Note: the PDK is modified. The flow below ran on IHP SG13G2 with a modified .lib file, in which the cells' delays, pin capacitances and power were randomly rescaled. The results are therefore not those of the original IHP SG13G2. The other PDK files (.lef, .gds, wire RC) are unchanged.

==> config.mk <==
export PLATFORM = ihp-sg13g2
export DESIGN_NAME = run_detect_sched
export DESIGN_NICKNAME = d
export VERILOG_FILES = /design/src/rtl/run_detect_pkg.sv /design/src/rtl/rr_arb2.sv /design/src/rtl/run_detect_sched.sv
export SDC_FILE = /design/constraint.sdc
export NUM_CORES = 1
export LEC_CHECK = 0
export BUFFER_PORTS_ARGS = -buffer_cell sg13g2_buf_2
export CORE_ASPECT_RATIO = 0.8
export CORE_MARGIN = 25
export CORE_UTILIZATION = 30
export DETAILED_ROUTE_END_ITERATION = 7
export HOLD_SLACK_MARGIN = 0.02
export LIB_FILES = /design/modified/sg13g2_stdcell_typ_1p20V_25C.lib
export PLACE_DENSITY = 0.47
export SLEW_MARGIN = 0
export SYNTH_ARGS = -nofsm -noshare
export SYNTH_HDL_FRONTEND = slang
export SYNTH_HIERARCHICAL = 1
export SYNTH_SLANG_ARGS = --single-unit
==> constraint.sdc <==
create_clock -name clk -period 2.6 [get_ports clk]
set_input_delay 0 -clock clk [delete_from_list [all_inputs] [get_ports clk]]
set_output_delay 0 -clock clk [all_outputs]
set_load 0.03 [all_outputs]
==> src/rtl/run_detect_pkg.sv <==
// Shared types for the run-detector sequencer: FSM state encoding and requester ids.
package run_detect_pkg;

  typedef enum logic [2:0] {
    IDLE  = 3'd0,
    CLEAR = 3'd1,
    SHIFT = 3'd2,
    DRAIN = 3'd3,
    DONE  = 3'd4
  } state_t;

  localparam logic REQ0 = 1'b0;
  localparam logic REQ1 = 1'b1;

  function automatic logic [1:0] id_to_onehot(input logic id);
    return id ? 2'b10 : 2'b01;
  endfunction

endpackage

==> src/rtl/rr_arb2.sv <==
// Two-way round-robin arbiter; on a tie the requester that was not served last wins.
module rr_arb2
  import run_detect_pkg::*;
(
  input  logic       en,
  input  logic [1:0] req,
  input  logic       last_id,
  output logic [1:0] win,
  output logic       win_id,
  output logic       win_valid
);

  always_comb begin
    win_id    = REQ0;
    win_valid = 1'b0;
    win       = 2'b00;
    if (en && (req != 2'b00)) begin
      win_valid = 1'b1;
      if (req == 2'b11) begin
        win_id = ~last_id;
      end else if (req[1]) begin
        win_id = REQ1;
      end else begin
        win_id = REQ0;
      end
      win = id_to_onehot(win_id);
    end
  end

endmodule

==> src/rtl/run_detect_sched.sv <==
// Shares one serial run detector between two requesters: arbitrate, clear the
// detector, shift the granted word in MSB-first and report how many hits it saw.
module run_detect_sched
  import run_detect_pkg::*;
#(
  parameter int WORD_W = 8,
  parameter int CNT_W  = 4
) (
  input  logic              clk,
  input  logic              reset,
  input  logic              req0,
  input  logic [WORD_W-1:0] data0,
  input  logic              req1,
  input  logic [WORD_W-1:0] data1,
  output logic [1:0]        grant,
  output logic              busy,
  output logic              det_clr,
  output logic              det_w,
  input  logic              det_z,
  output logic              done,
  output logic              done_id,
  output logic [CNT_W-1:0]  hit_count
);

  state_t            state, state_nxt;
  logic [WORD_W-1:0] shreg;
  logic [CNT_W-1:0]  bit_cnt;
  logic [CNT_W-1:0]  acc;
  logic [CNT_W-1:0]  z_inc;
  logic [1:0]        cur_onehot;
  logic              cur_id;
  logic              last_id;
  logic              arb_en;
  logic [1:0]        win;
  logic              win_id;
  logic              win_valid;
  logic              shift_last;

  assign arb_en     = (state == IDLE) && (req0 || req1);
  assign shift_last = (bit_cnt == CNT_W'(WORD_W - 1));
  assign z_inc      = {{(CNT_W-1){1'b0}}, det_z};

  rr_arb2 u_arb (
    .en        (arb_en),
    .req       ({req1, req0}),
    .last_id   (last_id),
    .win       (win),
    .win_id    (win_id),
    .win_valid (win_valid)
  );

  always_ff @(posedge clk or posedge reset) begin
    if (reset) begin
      state <= IDLE;
    end else begin
      state <= state_nxt;
    end
  end

  always_comb begin
    state_nxt = state;
    unique case (state)
      IDLE:    if (win_valid) state_nxt = CLEAR;
      CLEAR:   state_nxt = SHIFT;
      SHIFT:   if (shift_last) state_nxt = DRAIN;
      DRAIN:   state_nxt = DONE;
      DONE:    state_nxt = IDLE;
      default: state_nxt = IDLE;
    endcase
  end

  // Every output is a decode of registered state so nothing leaks from req or det_z.
  always_comb begin
    busy    = (state != IDLE);
    det_clr = (state == CLEAR);
    grant   = (state == CLEAR) ? cur_onehot : 2'b00;
    det_w   = (state == SHIFT) && shreg[WORD_W-1];
    done    = (state == DONE);
  end

  // Pointer resets to REQ1 as last served, so the first tie goes to req0.
  always_ff @(posedge clk or posedge reset) begin
    if (reset) begin
      shreg      <= '0;
      bit_cnt    <= '0;
      acc        <= '0;
      cur_id     <= REQ0;
      cur_onehot <= 2'b00;
      last_id    <= REQ1;
      done_id    <= 1'b0;
      hit_count  <= '0;
    end else begin
      unique case (state)
        IDLE: begin
          if (win_valid) begin
            shreg      <= win_id ? data1 : data0;
            cur_id     <= win_id;
            cur_onehot <= win;
          end
        end
        CLEAR: begin
          bit_cnt <= '0;
          acc     <= '0;
        end
        SHIFT: begin
          shreg   <= shreg << 1;
          bit_cnt <= bit_cnt + CNT_W'(1);
          acc     <= acc + z_inc;
        end
        DRAIN: begin
          hit_count <= acc + z_inc;
          done_id   <= cur_id;
        end
        DONE: begin
          last_id <= cur_id;
        end
        default: begin
        end
      endcase
    end
  end

  a_grant_onehot: assert property (@(posedge clk) disable iff (reset) $onehot0(grant));
  a_done_pulse:   assert property (@(posedge clk) disable iff (reset) done |=> !done);

endmodule

==> ihp-sg13g2_excerpts/config.mk <==
# Excerpt of ihp-sg13g2/config.mk
# A value set with ?= is a default, which the design's own settings replace.
export DONT_USE_CELLS += \
sg13g2_lgcp_1 \
sg13g2_sighold \
sg13g2_slgcp_1 \
sg13g2_dfrbp_2
export IO_PLACER_V ?= Metal2
export IO_PLACER_H ?= Metal3
export MIN_ROUTING_LAYER    ?= Metal2
export MAX_ROUTING_LAYER    ?= Metal5
==> ihp-sg13g2_excerpts/tech.lef <==
# Excerpt of ihp-sg13g2/lef/sg13g2_tech.lef
LAYER Metal2
  TYPE ROUTING ;
  DIRECTION VERTICAL ;
  PITCH 0.48 ;
  WIDTH 0.20 ;
END Metal2
LAYER Metal3
  TYPE ROUTING ;
  DIRECTION HORIZONTAL ;
  PITCH 0.42 ;
  WIDTH 0.20 ;
END Metal3
LAYER Metal4
  TYPE ROUTING ;
  DIRECTION VERTICAL ;
  PITCH 0.48 ;
  WIDTH 0.20 ;
END Metal4
LAYER Metal5
  TYPE ROUTING ;
  DIRECTION HORIZONTAL ;
  PITCH 0.42 ;
  WIDTH 0.20 ;
END Metal5
# Excerpt of ihp-sg13g2/lef/sg13g2_stdcell.lef
SITE CoreSite
  CLASS CORE ;
  SIZE 0.48 BY 3.78 ;
END CoreSite
==> ihp-sg13g2_excerpts/setRC.tcl <==
# Excerpt of ihp-sg13g2/setRC.tcl
# Resistance in kohm and capacitance in pF, per um of wire. Final timing uses extracted values instead.
set_layer_rc -layer Metal2 -resistance 2.53519E-03 -capacitance 1.69121E-04
set_layer_rc -layer Metal3 -resistance 1.54329E-03 -capacitance 1.82832E-04
set_layer_rc -layer Metal4 -resistance 6.31424E-04 -capacitance 1.66454E-04
set_layer_rc -layer Metal5 -resistance 6.84051E-04 -capacitance 8.57431E-05
set_wire_rc -signal -resistance 2.07259E-03 -capacitance 1.73072E-04
set_wire_rc -clock -resistance 2.48603E-03 -capacitance 1.44812E-04
==> ihp-sg13g2_excerpts/modified/cells.lib <==
/* Modified .lib (not the original IHP SG13G2 values) */
/* Excerpt of the modified library that the flow read. It holds, for a selection of cell families,
   the type with the most instances after synthesis of the first run. Some cells of the worst setup
   path after layout of the first run are included. Delay tables are given for some arcs of that
   path, cut to the rows and columns near its slews and loads. Of an arc's conditions, only those
   that set its delay on the path are kept. Further tables are examples, with their first few index
   points only. Everything else is left out. */
/* /design/modified/sg13g2_stdcell_typ_1p20V_25C.lib (modified) */
library (sg13g2_stdcell_typ_1p20V_25C) {
  delay_model : table_lookup;
  capacitive_load_unit (1,pf);
  leakage_power_unit : "1pW";
  time_unit : "1ns";
  voltage_unit : "1V";
  nom_voltage : 1.2;
  power_lut_template (POWER_7x7ds1) {
    variable_1 : input_transition_time;
    variable_2 : total_output_net_capacitance;
  }
  lu_table_template (TIMING_DELAY_7x7ds1) {
    variable_1 : input_net_transition;
    variable_2 : total_output_net_capacitance;
  }
  power_lut_template (passive_POWER_7x1ds1) {
    variable_1 : input_transition_time;
  }
  cell (sg13g2_a21o_1) {
    area : 12.7008;
    cell_leakage_power : 185.206;
    pin (X) {
      direction : "output";
      function : "((A1*A2)+B1)";
    }
    pin (A1) {
      direction : "input";
      capacitance : 0.00290781;
    }
    pin (A2) {
      direction : "input";
      capacitance : 0.00300385;
    }
    pin (B1) {
      direction : "input";
      capacitance : 0.00281584;
    }
  }
  cell (sg13g2_a21oi_1) {
    area : 9.072;
    pin (Y) {
      direction : "output";
      function : "!((A1*A2)+B1)";
      timing () {
        related_pin : "B1";
        timing_sense : negative_unate;
        timing_type : combinational;
        when : "(A1 * !A2)";
        cell_rise (TIMING_DELAY_7x7ds1) {
          index_1 ("0.0186, 0.0966");
          index_2 ("0.001, 0.0234, 0.039");
          values ( \
            "0.0411542, 0.16543, 0.249668", \
            "0.066471, 0.198201, 0.282669" \
          );
        }
      }
    }
    pin (A1) {
      direction : "input";
      capacitance : 0.00322489;
    }
    pin (A2) {
      direction : "input";
      capacitance : 0.00326295;
    }
    pin (B1) {
      direction : "input";
      capacitance : 0.00307977;
    }
  }
  cell (sg13g2_and2_1) {
    area : 9.072;
    cell_leakage_power : 224.304;
    pin (X) {
      direction : "output";
      function : "(A*B)";
      timing () {
        related_pin : "A";
        timing_sense : positive_unate;
        timing_type : combinational;
        cell_rise (TIMING_DELAY_7x7ds1) {
          index_1 ("0.0186, 0.0966");
          index_2 ("0.001, 0.0234");
          values ( \
            "0.0749162, 0.152643", \
            "0.111291, 0.190117" \
          );
        }
      }
    }
    pin (A) {
      direction : "input";
      capacitance : 0.00355958;
    }
    pin (B) {
      direction : "input";
      capacitance : 0.00355057;
    }
  }
  cell (sg13g2_buf_1) {
    area : 7.2576;
    pin (X) {
      direction : "output";
      function : "A";
      timing () {
        related_pin : "A";
        timing_sense : positive_unate;
        timing_type : combinational;
        cell_rise (TIMING_DELAY_7x7ds1) {
          index_1 ("0.0966, 0.174");
          index_2 ("0.039, 0.0648, 0.108, 0.18");
          values ( \
            "0.212163, 0.291159, 0.423526, 0.643694", \
            "0.235777, 0.314907, 0.447097, 0.667598" \
          );
        }
      }
    }
    pin (A) {
      direction : "input";
      capacitance : 0.00228602;
    }
  }
  cell (sg13g2_buf_4) {
    area : 14.5152;
    cell_leakage_power : 549.887;
    pin (X) {
      direction : "output";
      function : "A";
    }
    pin (A) {
      direction : "input";
      capacitance : 0.00373917;
    }
  }
  cell (sg13g2_dfrbpq_1) {
    area : 48.9888;
    cell_leakage_power : 913.824;
    pin (Q) {
      direction : "output";
      function : "IQ";
      timing () {
        related_pin : "CLK";
        timing_sense : non_unate;
        timing_type : rising_edge;
        cell_fall (TIMING_DELAY_7x7ds1) {
          index_1 ("0.0186, 0.0966, 0.174");
          index_2 ("0.0234, 0.039, 0.0648");
          values ( \
            "0.238395, 0.277853, 0.342979", \
            "0.281412, 0.321027, 0.386119", \
            "0.310202, 0.349774, 0.414845" \
          );
        }
      }
    }
    pin (CLK) {
      direction : "input";
      capacitance : 0.00335131;
      internal_power () {
        rise_power (passive_POWER_7x1ds1) {
          index_1 ("0.0186, 0.0966, 0.174");
          values ( \
            "0.0117096, 0.0113001, 0.0113281" \
          );
        }
      }
    }
    pin (D) {
      direction : "input";
      capacitance : 0.00171774;
    }
    pin (RESET_B) {
      direction : "input";
      capacitance : 0.00615486;
    }
    ff (IQ,IQN) {
      clear : "RESET_B'";
      clocked_on : "CLK";
      next_state : "D";
    }
  }
  cell (sg13g2_inv_1) {
    area : 5.4432;
    cell_leakage_power : 110.886;
    pin (Y) {
      direction : "output";
      function : "!(A)";
      timing () {
        related_pin : "A";
        timing_sense : negative_unate;
        timing_type : combinational;
        cell_rise (TIMING_DELAY_7x7ds1) {
          index_1 ("0.0186, 0.0966");
          index_2 ("0.001, 0.0234, 0.039");
          values ( \
            "0.0273511, 0.112913, 0.170422", \
            "0.0529784, 0.169414, 0.229215" \
          );
        }
      }
    }
    pin (A) {
      direction : "input";
      capacitance : 0.00301082;
    }
  }
  cell (sg13g2_mux2_1) {
    area : 18.144;
    cell_leakage_power : 389.216;
    pin (X) {
      direction : "output";
      function : "(!S*A0)+(S*A1)";
      timing () {
        related_pin : "S";
        timing_sense : negative_unate;
        timing_type : combinational;
        when : "(A0 * !A1)";
        cell_fall (TIMING_DELAY_7x7ds1) {
          index_1 ("0.0966, 0.174, 0.3294");
          index_2 ("0.001, 0.0234");
          values ( \
            "0.244229, 0.337956", \
            "0.274438, 0.367997", \
            "0.31777, 0.411463" \
          );
        }
      }
      internal_power () {
        related_pin : "S";
        rise_power (POWER_7x7ds1) {
          index_1 ("0.0186, 0.0966");
          index_2 ("0.001, 0.0234, 0.039");
          values ( \
            "0.00753372, 0.00784962, 0.00787244", \
            "0.00745791, 0.00775779, 0.00780626" \
          );
        }
      }
    }
    pin (A0) {
      direction : "input";
      capacitance : 0.00350349;
    }
    pin (A1) {
      direction : "input";
      capacitance : 0.00363461;
    }
    pin (S) {
      direction : "input";
      capacitance : 0.00636339;
    }
  }
  cell (sg13g2_nand2_1) {
    area : 7.2576;
    cell_leakage_power : 122.681;
    pin (Y) {
      direction : "output";
      function : "!(A*B)";
    }
    pin (A) {
      direction : "input";
      capacitance : 0.00303023;
    }
    pin (B) {
      direction : "input";
      capacitance : 0.00312703;
    }
  }
  cell (sg13g2_nand2b_1) {
    area : 9.072;
    pin (Y) {
      direction : "output";
      function : "!(!A_N*B)";
      timing () {
        related_pin : "B";
        timing_sense : negative_unate;
        timing_type : combinational;
        cell_fall (TIMING_DELAY_7x7ds1) {
          index_1 ("0.0186, 0.0966, 0.174, 0.3294");
          index_2 ("0.001, 0.0234, 0.039");
          values ( \
            "0.0556474, 0.194784, 0.288799", \
            "0.0899186, 0.24691, 0.342285", \
            "0.110876, 0.292282, 0.392409", \
            "0.138191, 0.367162, 0.47956" \
          );
        }
      }
    }
    pin (A_N) {
      direction : "input";
      capacitance : 0.00235429;
    }
    pin (B) {
      direction : "input";
      capacitance : 0.00317664;
    }
  }
  cell (sg13g2_nor2_1) {
    area : 7.2576;
    cell_leakage_power : 150.921;
    pin (Y) {
      direction : "output";
      function : "!(A+B)";
      timing () {
        related_pin : "A";
        timing_sense : negative_unate;
        timing_type : combinational;
        cell_rise (TIMING_DELAY_7x7ds1) {
          index_1 ("0.0966, 0.174");
          index_2 ("0.001, 0.0234");
          values ( \
            "0.108257, 0.336666", \
            "0.129472, 0.381473" \
          );
        }
      }
    }
    pin (A) {
      direction : "input";
      capacitance : 0.0040441;
    }
    pin (B) {
      direction : "input";
      capacitance : 0.00388235;
    }
  }
  cell (sg13g2_o21ai_1) {
    area : 9.072;
    cell_leakage_power : 139.304;
    pin (Y) {
      direction : "output";
      function : "!((A1+A2)*B1)";
      timing () {
        related_pin : "A1";
        timing_sense : negative_unate;
        timing_type : combinational;
        cell_rise (TIMING_DELAY_7x7ds1) {
          index_1 ("0.0186, 0.0966, 0.174");
          index_2 ("0.001, 0.0234, 0.039");
          values ( \
            "0.0695152, 0.232572, 0.344223", \
            "0.0991622, 0.266273, 0.378219", \
            "0.118439, 0.295116, 0.407471" \
          );
        }
      }
      internal_power () {
        related_pin : "B1";
        rise_power (POWER_7x7ds1) {
          index_1 ("0.0186, 0.0966");
          index_2 ("0.001, 0.0234, 0.039");
          values ( \
            "0.00110473, 0.00143974, 0.00143476", \
            "0.00100468, 0.00128577, 0.00131119" \
          );
        }
      }
    }
    pin (A1) {
      direction : "input";
      capacitance : 0.00350641;
    }
    pin (A2) {
      direction : "input";
      capacitance : 0.00347422;
    }
    pin (B1) {
      direction : "input";
      capacitance : 0.00333802;
    }
  }
  cell (sg13g2_xnor2_1) {
    area : 14.5152;
    cell_leakage_power : 214.244;
    pin (Y) {
      direction : "output";
      function : "!(A^B)";
      timing () {
        related_pin : "A";
        timing_sense : non_unate;
        timing_type : combinational;
        cell_rise (TIMING_DELAY_7x7ds1) {
          index_1 ("0.0186, 0.0966");
          index_2 ("0.001, 0.0234");
          values ( \
            "0.0685391, 0.234883", \
            "0.103242, 0.275415" \
          );
        }
      }
    }
    pin (A) {
      direction : "input";
      capacitance : 0.0059591;
    }
    pin (B) {
      direction : "input";
      capacitance : 0.00539361;
    }
  }
}
Results with the modified .lib:
Cells and area after synthesis of the first run, for the excerpt's cell types
cells by type
  cell              count  total area (µm²)
  dfrbpq_1          28     1371.7
  mux2_1            27     489.9
  o21ai_1           14     127.0
  nand2_1           10     72.6
  inv_1             9      49.0
  nor2_1            7      50.8
  xnor2_1           4      58.1
  and2_1            4      36.3
  a21o_1            3      38.1
  a21oi_1           3      27.2
  buf_4             2      29.0
  nand2b_1          2      18.1
  buf_1             2      14.5
  other types (12)  21     235.8
  all cells         136    2618.1

Cell delays on the worst setup path of the routed design of the first run
With extracted wires. A load is pins plus wire; the timer also models wire resistance, so a delay can differ from the table's value at that load.

launch
  kind = reg-to-reg
  launch clock arrival = 0.2221 ns

arcs
  cell      timing arc  edges         wire delay to the input (ns)  input transition (ns)  fanout  load capacitance (pF)  arc delay (ns)
  dfrbpq_1  CLK to Q    rise to fall  0.0000                        0.0564                 4       0.0278                 0.2702
  nor2_2    A to Y      fall to rise  0.0003                        0.1035                 3       0.0130                 0.1717
  nand2b_1  B to Y      rise to fall  0.0001                        0.1241                 2       0.0095                 0.1600
  nor2_1    A to Y      fall to rise  0.0001                        0.1115                 3       0.0112                 0.2188
  nand2_1   A to Y      rise to fall  0.0000                        0.1925                 1       0.0036                 0.1241
  a21oi_1   B1 to Y     fall to rise  0.0000                        0.0906                 3       0.0112                 0.1244
  buf_1     A to X      rise to rise  0.0001                        0.1138                 8       0.0663                 0.2999
  mux2_1    S to X      rise to fall  0.0012                        0.3013                 1       0.0058                 0.3301
  mux2_1    A0 to X     fall to fall  0.0001                        0.0593                 1       0.0041                 0.1764
  mux2_1    A1 to X     fall to fall  0.0000                        0.0546                 1       0.0021                 0.1637

end of the path
  arrival = 2.2632 ns
  data required time = 2.6904 ns
  slack = 0.4272 ns

Results with the modified .lib:
==> metrics.cfg, run 1 <==
[outcome]
status=completed

[timing]
drv_fanout=0
setup_viol=0
clock_skew_ns=0.003815
tightest_slew_ns=0.4261
period_needed_ns=2.173
rsz0062_at_grt=false
max_freq_mhz=460.2
hold_viol_final=0
slew_headroom=0.8301
drv_slew=0
post-route-period-util=0.8357
setup_tns_ns=0

[detailed_routing]
wl_per_cell_um=25.95
ant_nets=0
vias_per_cell=5.777
drc=0
dr_total_vias=1011
drtIter0Drc=39
dr.pass1.iters=4
wirelength_mm=4.541

[global_routing]
gr-total-overflow=0
grt_pass1_vias=1136
grt_first_pass_wirelength_mm=7.185
grt_max_degree=9
track_usage=0.03189
antenna_found_initial=0

[place]
gp_congestion=0.5019
place_hpwl_mm=3.714
portBuffers=31
placed_area_mm2=0.002892

[floorplanning]
die-area_mm2=0.02063
tap_cells=0
die_y_um=133.6
core_mm2=0.008230
num_io_pins=32
rows=21
initial_utilization=0.3181
fp.dieW_um=154.4

[pwr]
switching_power_uw=503.9
swShare=0.3017
comb_power_share=0.342
p_leak_uw=0.4837
p_per_area_mw_per_mm2=563.3
p_int_uw=1166
peakVddDrop_v=0.003293
clockPowerShare=0.084
power_frac_seq=0.574

[synth]
synth_top_area_share=0.5239
syn_area_mm2=0.002618
synthCells=136
synthTopCellsByArea=dfrbpq_1 52%, mux2_1 19%, o21ai_1 4.9%, nand2_1 2.8%, xnor2_1 2.2%
yosys_warnings=4
yosys_register_bits=28
synth_area_leader_cell=dfrbpq_1
synth_cell_type_count=25
mappedNetlistNets=157
synth_ff_type=dfrbpq_1
avgSynthCellArea_um2=19.25
yosysSeqAreaShare=0.5239

[finish]
final_nets=198
multiInputGateArea_mm2=0.001121
final_core_util=0.3602
syn_to_final_growth_pct=13.24
fin_area_mm2=0.002965
regArea_mm2=0.001372
fillers=538
drive_above_1_share=0.2343
antenna_cells=0

[cts]
cts_htree_levels=2
cts_resized=0
clkTransAtPathRegs_ns=0.06
cts.sinks=28
cts_tree=done
clk_latency_ns=0.22
cts_setup_buffers=0
clockBufferDepth=2
cts_root_buf=buf_4
cts_buffers=5
cts_hold_buf=0

[worst_hold_path]
timing.hold.worst_endpoint=hit_count[0]
hold_class=input pin to flop
worstHoldPathCells=3
hold_start=det_z

[flow_run]
max-cap-violations=0

[setup_path]
reg2reg_from=state[0]
crit_fanout=8
ff2ff_path_depth=9
r2r_end=shreg[6]
cp_data_required_time_ns=2.69
worstPathArrival_ns=2.26
cp-start-kind=flop
r2r_setup_slack_ns=0.43
cp-end-kind=flop
worst-setup-path-type=flop to flop

-- Yosys cell counts, drive strengths merged, types with 3 or more instances --
library cell  count
dfrbpq           28
mux2             27
o21ai            14
nand2            11
inv               9
nor2              9
buf               6
and2              4
xnor2             4
a21o              3
a21oi             3
nand3             3
nor2b             3
-- per-layer routing --
metal	part of all wire	routed length [um]	track usage	up-vias
Metal3	0.47	2147	0.05456	4
Metal4	0.0040	18	0	0
Metal1	-	-	-	565
Metal2	0.52	2375	0.07530	442
Metal5	0	0	0	-
-- worst max path at each step --
| stage | endpoint | start | cells after the start |
|---|---|---|---|
| after global placement | shreg[1] | state[0] | 9 |
| after floorplan | shreg[1] | state[1] | 10 |
| after CTS | shreg[2] | state[0] | 9 |
| after global routing | shreg[6] | state[0] | 9 |
| after detailed placement | shreg[6] | state[0] | 9 |
| final | shreg[6] | state[0] | 9 |
-- worst max-delay path: stages, from the launching register on --
cell      delay (ns)
dfrbpq_1        0.27
nor2_2          0.17
nand2b_1        0.16
nor2_1          0.22
nand2_1         0.12
a21oi_1         0.12
buf_1           0.30
mux2_1          0.33
mux2_1          0.18
mux2_1          0.16
-- registers in the layout, summed over array words and instances, names as in the netlist --
name	count
state	3
last_id	1
done_id	1
shreg	8
cur_id	1
bit_cnt	4
cur_onehot	2
acc	4
hit_count	4
-- power groups by stage --
stage	combinational [uW]	sequential, uW	clock [uW]
after floorplan	451	975	0
after global placement	583	969	0
after detailed placement	592	971	0
after CTS	591	961	148
after global routing	649	975	161
final	572	958	140
-- logic make-up (layout without fill, tap and decap cells) --
logic type	after synthesis	in the layout	share of synthesized area
XOR/XNOR	5	5	0.02772
AO/OA/AOI/OAI	22	22	0.08175
flip-flops	28	28	0.5239
AND/OR/NAND/NOR	39	39	0.1317
buffers and inverters	15	54	0.04782
multiplexers	27	27	0.1871
-- area by class of cell --
type	instances	share of cell area
sequential	28	0.4627
inverter	9	0.01652
multi-input combinational	93	0.3782
clock buffer	5	0.02448
timing repair buffer	40	0.1181
-- stage by stage --
step | setup WS [ns] | hold WS [ns] | std cells | total power, uW
global placement | 0.4877 | 0.3025 | 170 | 1552
detailed placement | 0.4211 | 0.3055 | 170 | 1562
global route | 0.2310 | 0.07148 | 175 | 1785
finish | 0.4272 | 0.06778 | 175 | 1670
floorplan | 0.3884 | 0.1764 | 136 | 1426
CTS | 0.4052 | 0.05916 | 175 | 1700
-- cells in the final DEF, fill, tap and decap left out, types with 2 or more instances in the layout --
cell	synthesis	final
a21o_1	3	3
a21oi_1	3	3
a22oi_1	2	2
and2_1	4	4
and3_1	2	2
buf_1	2	7
buf_2	1	33
buf_4	2	5
dfrbpq_1	28	28
inv_1	9	9
mux2_1	27	27
nand2_1	10	10
nand2b_1	2	2
nand3_1	3	3
nand3b_1	2	2
nor2_1	7	7
nor2_2	2	2
nor2b_1	3	3
nor3_1	2	2
o21ai_1	14	14
xnor2_1	4	4
(Power assumes the default switching activity.)
==> run 2, diff against run 1 <==
--- a/config.mk
+++ b/config.mk
@@ -12,7 +12,7 @@
 export DETAILED_ROUTE_END_ITERATION = 7
 export HOLD_SLACK_MARGIN = 0.02
 export LIB_FILES = /design/modified/sg13g2_stdcell_typ_1p20V_25C.lib
-export PLACE_DENSITY = 0.47
+export PLACE_DENSITY = 0.49
 export SLEW_MARGIN = 0
 export SYNTH_ARGS = -nofsm -noshare
 export SYNTH_HDL_FRONTEND = slang
==> constraint.sdc (replaced) <==
create_clock -name clk -period 1.9 [get_ports clk]
set_input_delay 0 -clock clk [delete_from_list [all_inputs] [get_ports clk]]
set_output_delay 0 -clock clk [all_outputs]
set_load 0.03 [all_outputs]
Results with the modified .lib:
==> run 2 against run 1 <==
Effect of this change: die area unchanged; combinational power grew 52%; largest cell class unchanged; final cell count grew 6.9%; flip-flop and latch count is the same; register-to-register slack worse by 0.34 ns; utilization up 1.6 points; via count grew 9.2%; worst setup slack got worse by 0.34 ns; clock power is 42% higher; clock skew increased by 0.0033 ns; cell area grew 4.3%; critical path depth stayed put.
==> metrics.cfg, run 2 (synthesis results as in run 1) <==
[timing]
hold_viol_final=0
worst_slack_ns=0.08475
max_freq_mhz=550.9
slew_headroom=0.8284
clock_skew_ns=0.007075
period_needed_ns=1.815
timing.hold.ws_ns=0.08524
rsz0062_at_grt=true
setup_viol=0
tightest_slew_ns=0.4302
drv_fanout=0
post-route-period-util=0.9554
drv_slew=0

[finish]
fin_area_mm2=0.003094
largest_register_ff_count=8
syn_to_final_growth_pct=18.16
regArea_mm2=0.001375
final_nets=210
drive_above_1_share=0.2620
final_core_util=0.3759
fillers=518
multiInputGateArea_mm2=0.001134
max_flop_register=shreg
final_cell_mix=34 x buf_2, 27 x mux2_1, 26 x dfrbpq_1
final_common_cell=buf_2
antenna_cells=0

[global_routing]
grt_pass1_vias=1198
gr-total-overflow=0
track_usage=0.03455
antenna_found_initial=0
grt_max_degree=9
grt_first_pass_wirelength_mm=7.833

[pwr]
p_leak_uw=0.4782
fin_total_pwr_uw=2379
p_per_area_mw_per_mm2=769.1
peakVddDrop_v=0.004118

[detailed_routing]
drtIter0Drc=43
dr.pass1.iters=2
vias_per_cell=5.904
dr_total_vias=1104
wl_per_cell_um=27.35
wirelength_mm=5.114
ant_nets=0
drc=0

[cts]
cts_tree=done
cts_root_buf=buf_4
clockBufferDepth=2
cts_buffers=5
cts_htree_levels=2
clkTransAtPathRegs_ns=0.06
cts.sinks=28
cts_hold_buf=0
clk_latency_ns=0.22

[setup_path]
slowest_delay_ns=0.25
cp_top_family=simple AND/OR/NAND/NOR gates
crit_fanout=3
startpoint=state[0]
worstPathArrival_ns=1.91
crit_top_cell=mux2_1
cp-start-kind=flop
reg2reg_from=state[0]
critPathBufInv=1
cp_cell_sequence=nor2_2 > nand2b_1 > nor2_2 > nand2_2 > a21oi_2 > buf_2 > mux2_1 > mux2_1 > mux2_1
slowest_stage=dfrbpq_2
cp_data_required_time_ns=2.00
cp-end-kind=flop
worst-setup-path-type=flop to flop

[worst_hold_path]
hold_class=input pin to flop
hold_start=det_z

[place]
gp_congestion=0.4741
place_hpwl_mm=4.049
pre_cts_ws_ns=-0.02837
placed_area_mm2=0.002936
portBuffers=31

[floorplanning]
num_io_pins=32
core_mm2=0.008230
rows=21
fp.dieW_um=154.4
die-area_mm2=0.02063
initial_utilization=0.3181
die_y_um=133.6
tap_cells=0

[flow_run]
max-cap-violations=0

[outcome]
status=completed

## run 2: power by group
part	internal, uW	switching [uW]
sequential	1210	106
clock	60.7	138
combinational	365	502
total	1630	746
## run 2: cell type report
class	instances	share of cell area
clock buffer	5	0.02346
inverter	9	0.01584
sequential	28	0.4446
multi-input combinational	93	0.3666
timing repair buffer	52	0.1496
## run 2: metrics by stage
step | setup TNS [ns] | cells
3_5_place_dp | -0.1107 | 175
2_1_floorplan | -0.7498 | 136
3_3_place_gp | 0 | 175
6_report | 0 | 187
4_1_cts | 0 | 183
5_1_grt | -0.4923 | 187
## run 2: tightest hold or removal path, delay by kind of cell
kind            cells  cell delay (ns)
xor+xnor            1             0.12
buf+inv             1             0.09
compound gates      1             0.06
## run 2: what timing repair did
| action | CTS | global route |
|---|---|---|
| endpoints found under the setup margin | 7 | 11 |
| gates resized for setup | 0 | 8 |
| pin swaps | 0 | 3 |
| setup buffers | 3 | 4 |
## run 2: worst paths after layout
kind | endpoint | slack (ns) | cells after the start
worst max-delay path | shreg[2] | 0.08 | 9
worst min-delay path | hit_count[0] | 0.09 | 3
worst max register to register | shreg[2] | 0.08 | 9
worst min register to register | acc[2] | 0.35 | 2
max in group asynchronous | bit_cnt[1] | 1.25 | 3
min in group asynchronous | shreg[2] | 0.28 | 2
## run 2: per-layer routing
metal	GRT usage	share of wire	vias to the layer above	wire length (um)
Metal5	0	0	-	0
Metal1	-	-	592	-
Metal2	0.08621	0.56	506	2849
Metal4	0	0.0014	0	7
Metal3	0.05558	0.44	6	2256
==> run 3, diff against run 2 <==
--- a/config.mk
+++ b/config.mk
@@ -5,14 +5,14 @@
 export SDC_FILE = /design/constraint.sdc
 export NUM_CORES = 1
 export LEC_CHECK = 0
-export BUFFER_PORTS_ARGS = -buffer_cell sg13g2_buf_2
 export CORE_ASPECT_RATIO = 0.8
 export CORE_MARGIN = 25
 export CORE_UTILIZATION = 30
 export DETAILED_ROUTE_END_ITERATION = 7
+export DONT_BUFFER_PORTS = 1
 export HOLD_SLACK_MARGIN = 0.02
 export LIB_FILES = /design/modified/sg13g2_stdcell_typ_1p20V_25C.lib
-export PLACE_DENSITY = 0.49
+export PLACE_DENSITY = 0.44
 export SLEW_MARGIN = 0
 export SYNTH_ARGS = -nofsm -noshare
 export SYNTH_HDL_FRONTEND = slang
Results with the modified .lib:
==> run 3 against run 2 <==
Effect of this change: hold slack lost 0.048 ns; cell area is 7.5% lower; utilization down 2.8 points; flip-flop and latch count unchanged; critical endpoint is now shreg[1]; die area unchanged; critical path type unchanged; first-iteration DRC count shrank 77%.
==> metrics.cfg, run 3 (synthesis results as in run 1) <==
[setup_path]
ff2ff_path_depth=10
crit_fanout=8
worstPathArrival_ns=1.88
r2r_end=shreg[1]
worst-setup-path-type=flop to flop
reg2reg_from=state[1]
slowest_delay_ns=0.24
slowest_stage=dfrbpq_2
r2r_setup_slack_ns=0.12
cp-start-kind=flop
worstSetupEndpoint=shreg[1]
cp-end-kind=flop
startpoint=state[1]
cp_cell_sequence=nor2_2 > nand2b_1 > nor2_2 > buf_1 > o21ai_1 > inv_1 > nand3b_1 > buf_4 > mux2_1 > mux2_1
cp_data_required_time_ns=2.00

[finish]
fin_area_mm2=0.002861
antenna_cells=0
drive_above_1_share=0.08750
final_nets=183
max_flop_register=shreg
largest_register_ff_count=8
final_core_util=0.3477
final_cell_mix=27 x mux2_1, 27 x dfrbpq_1, 20 x buf_1
syn_to_final_growth_pct=9.286

[place]
place_hpwl_mm=3.669
placed_area_mm2=0.002691
gp_congestion=0.5020
pre_cts_ws_ns=-0.01742
portBuffers=0

[timing]
max_freq_mhz=560.5
rsz0062_at_grt=true
clock_skew_ns=0.004559
setup_viol=0
drv_fanout=0
period_needed_ns=1.784
tightest_slew_ns=0.3033
post-route-period-util=0.9390
setup_tns_ns=0
hold_viol_final=0
drv_slew=0
timing.hold.ws_ns=0.03761
worst_slack_ns=0.1160
slew_headroom=0.8790

[global_routing]
gr-total-overflow=0
grt_pass1_vias=1069
track_usage=0.03252
grt_max_degree=9
grt_first_pass_wirelength_mm=7.286
antenna_found_initial=0

[worst_hold_path]
hold_class=input pin to flop

[cts]
cts_tree=done
clockBufferDepth=2
clkTransAtPathRegs_ns=0.06
cts_root_buf=buf_4
cts_htree_levels=2
cts_buffers=5
clk_latency_ns=0.23
cts.sinks=28

[detailed_routing]
dr_wl_metal4_um=0
wl_metal2_mm=2.414
vias_per_cell=6.000
ant_nets=0
wirelength_mm=4.798
dr.pass1.iters=2
wl_metal3_mm=2.384
drc=0
drtIter0Drc=10
wl_per_cell_um=29.99
dr_total_vias=960

[floorplanning]
num_io_pins=32
core_mm2=0.008230
rows=21
tap_cells=0
die-area_mm2=0.02063
die_y_um=133.6
fp.dieW_um=154.4
initial_utilization=0.3181

[pwr]
p_per_area_mw_per_mm2=811.2
p_leak_uw=0.4902
peakVddDrop_v=0.004470

[flow_run]
max-cap-violations=0

[outcome]
status=completed

[run 3: final cells by class]
class                           instances  area, um^2
Timing Repair Buffer                   25       232.2
Clock buffer                            5       72.58
Sequential cell                        28        1374
Fill cell                             542        5369
Inverter                                9       48.99
Multi-Input combinational cell         93        1134
[run 3: metrics by stage]
step | instances | power, uW
after detailed placement | 148 | 2127
after global routing | 160 | 2473
after floorplan | 136 | 1964
after CTS | 159 | 2340
final | 160 | 2321
after global placement | 148 | 2109
[run 3: how the worst min path moves through the flow]
stage | slack [ns] | cells after the start | startpoint | to
floorplan | 0.18 | 2 | det_z | hit_count[0]
global placement | 0.19 | 2 | det_z | hit_count[0]
detailed placement | 0.20 | 2 | det_z | hit_count[0]
CTS | 0.04 | 3 | req0 | cur_onehot[0]
global route | 0.03 | 3 | req1 | cur_onehot[1]
finish | 0.04 | 3 | req0 | cur_onehot[0]
[run 3: power by group]
part           total [uW]  internal (uW)  switching, uW
Combinational         773            334            439
Clock                 201           60.7            140
Sequential           1350           1210            142
Total                2320           1600            720
[run 3: repair_timing]
action / in CTS / in global routing
pin swaps: 1 / 2
setup endpoints to repair: 3 / 8
endpoints found under the hold margin: 5 / 0
hold buffers: 3 / 0
resized for setup: 0 / 4
setup buffers: 3 / 1
[run 3: per-layer routing]
metal | global-route usage | share of wire | vias up
Metal5 | 0 | 0 | -
Metal4 | 0 | 0 | 0
Metal1 | - | - | 537
Metal2 | 0.07084 | 0.50 | 423
Metal3 | 0.06017 | 0.50 | 0
[run 3: worst max-delay path, delay by kind of cell (launching register included)]
| family | cells | cell delay (ns) |
|---|---|---|
| buffers and inverters | 3 | 0.35 |
| multiplexers | 2 | 0.37 |
| AND/OR/NAND/NOR | 4 | 0.65 |
| flip-flops | 1 | 0.24 |
| AO/OA/AOI/OAI | 1 | 0.05 |
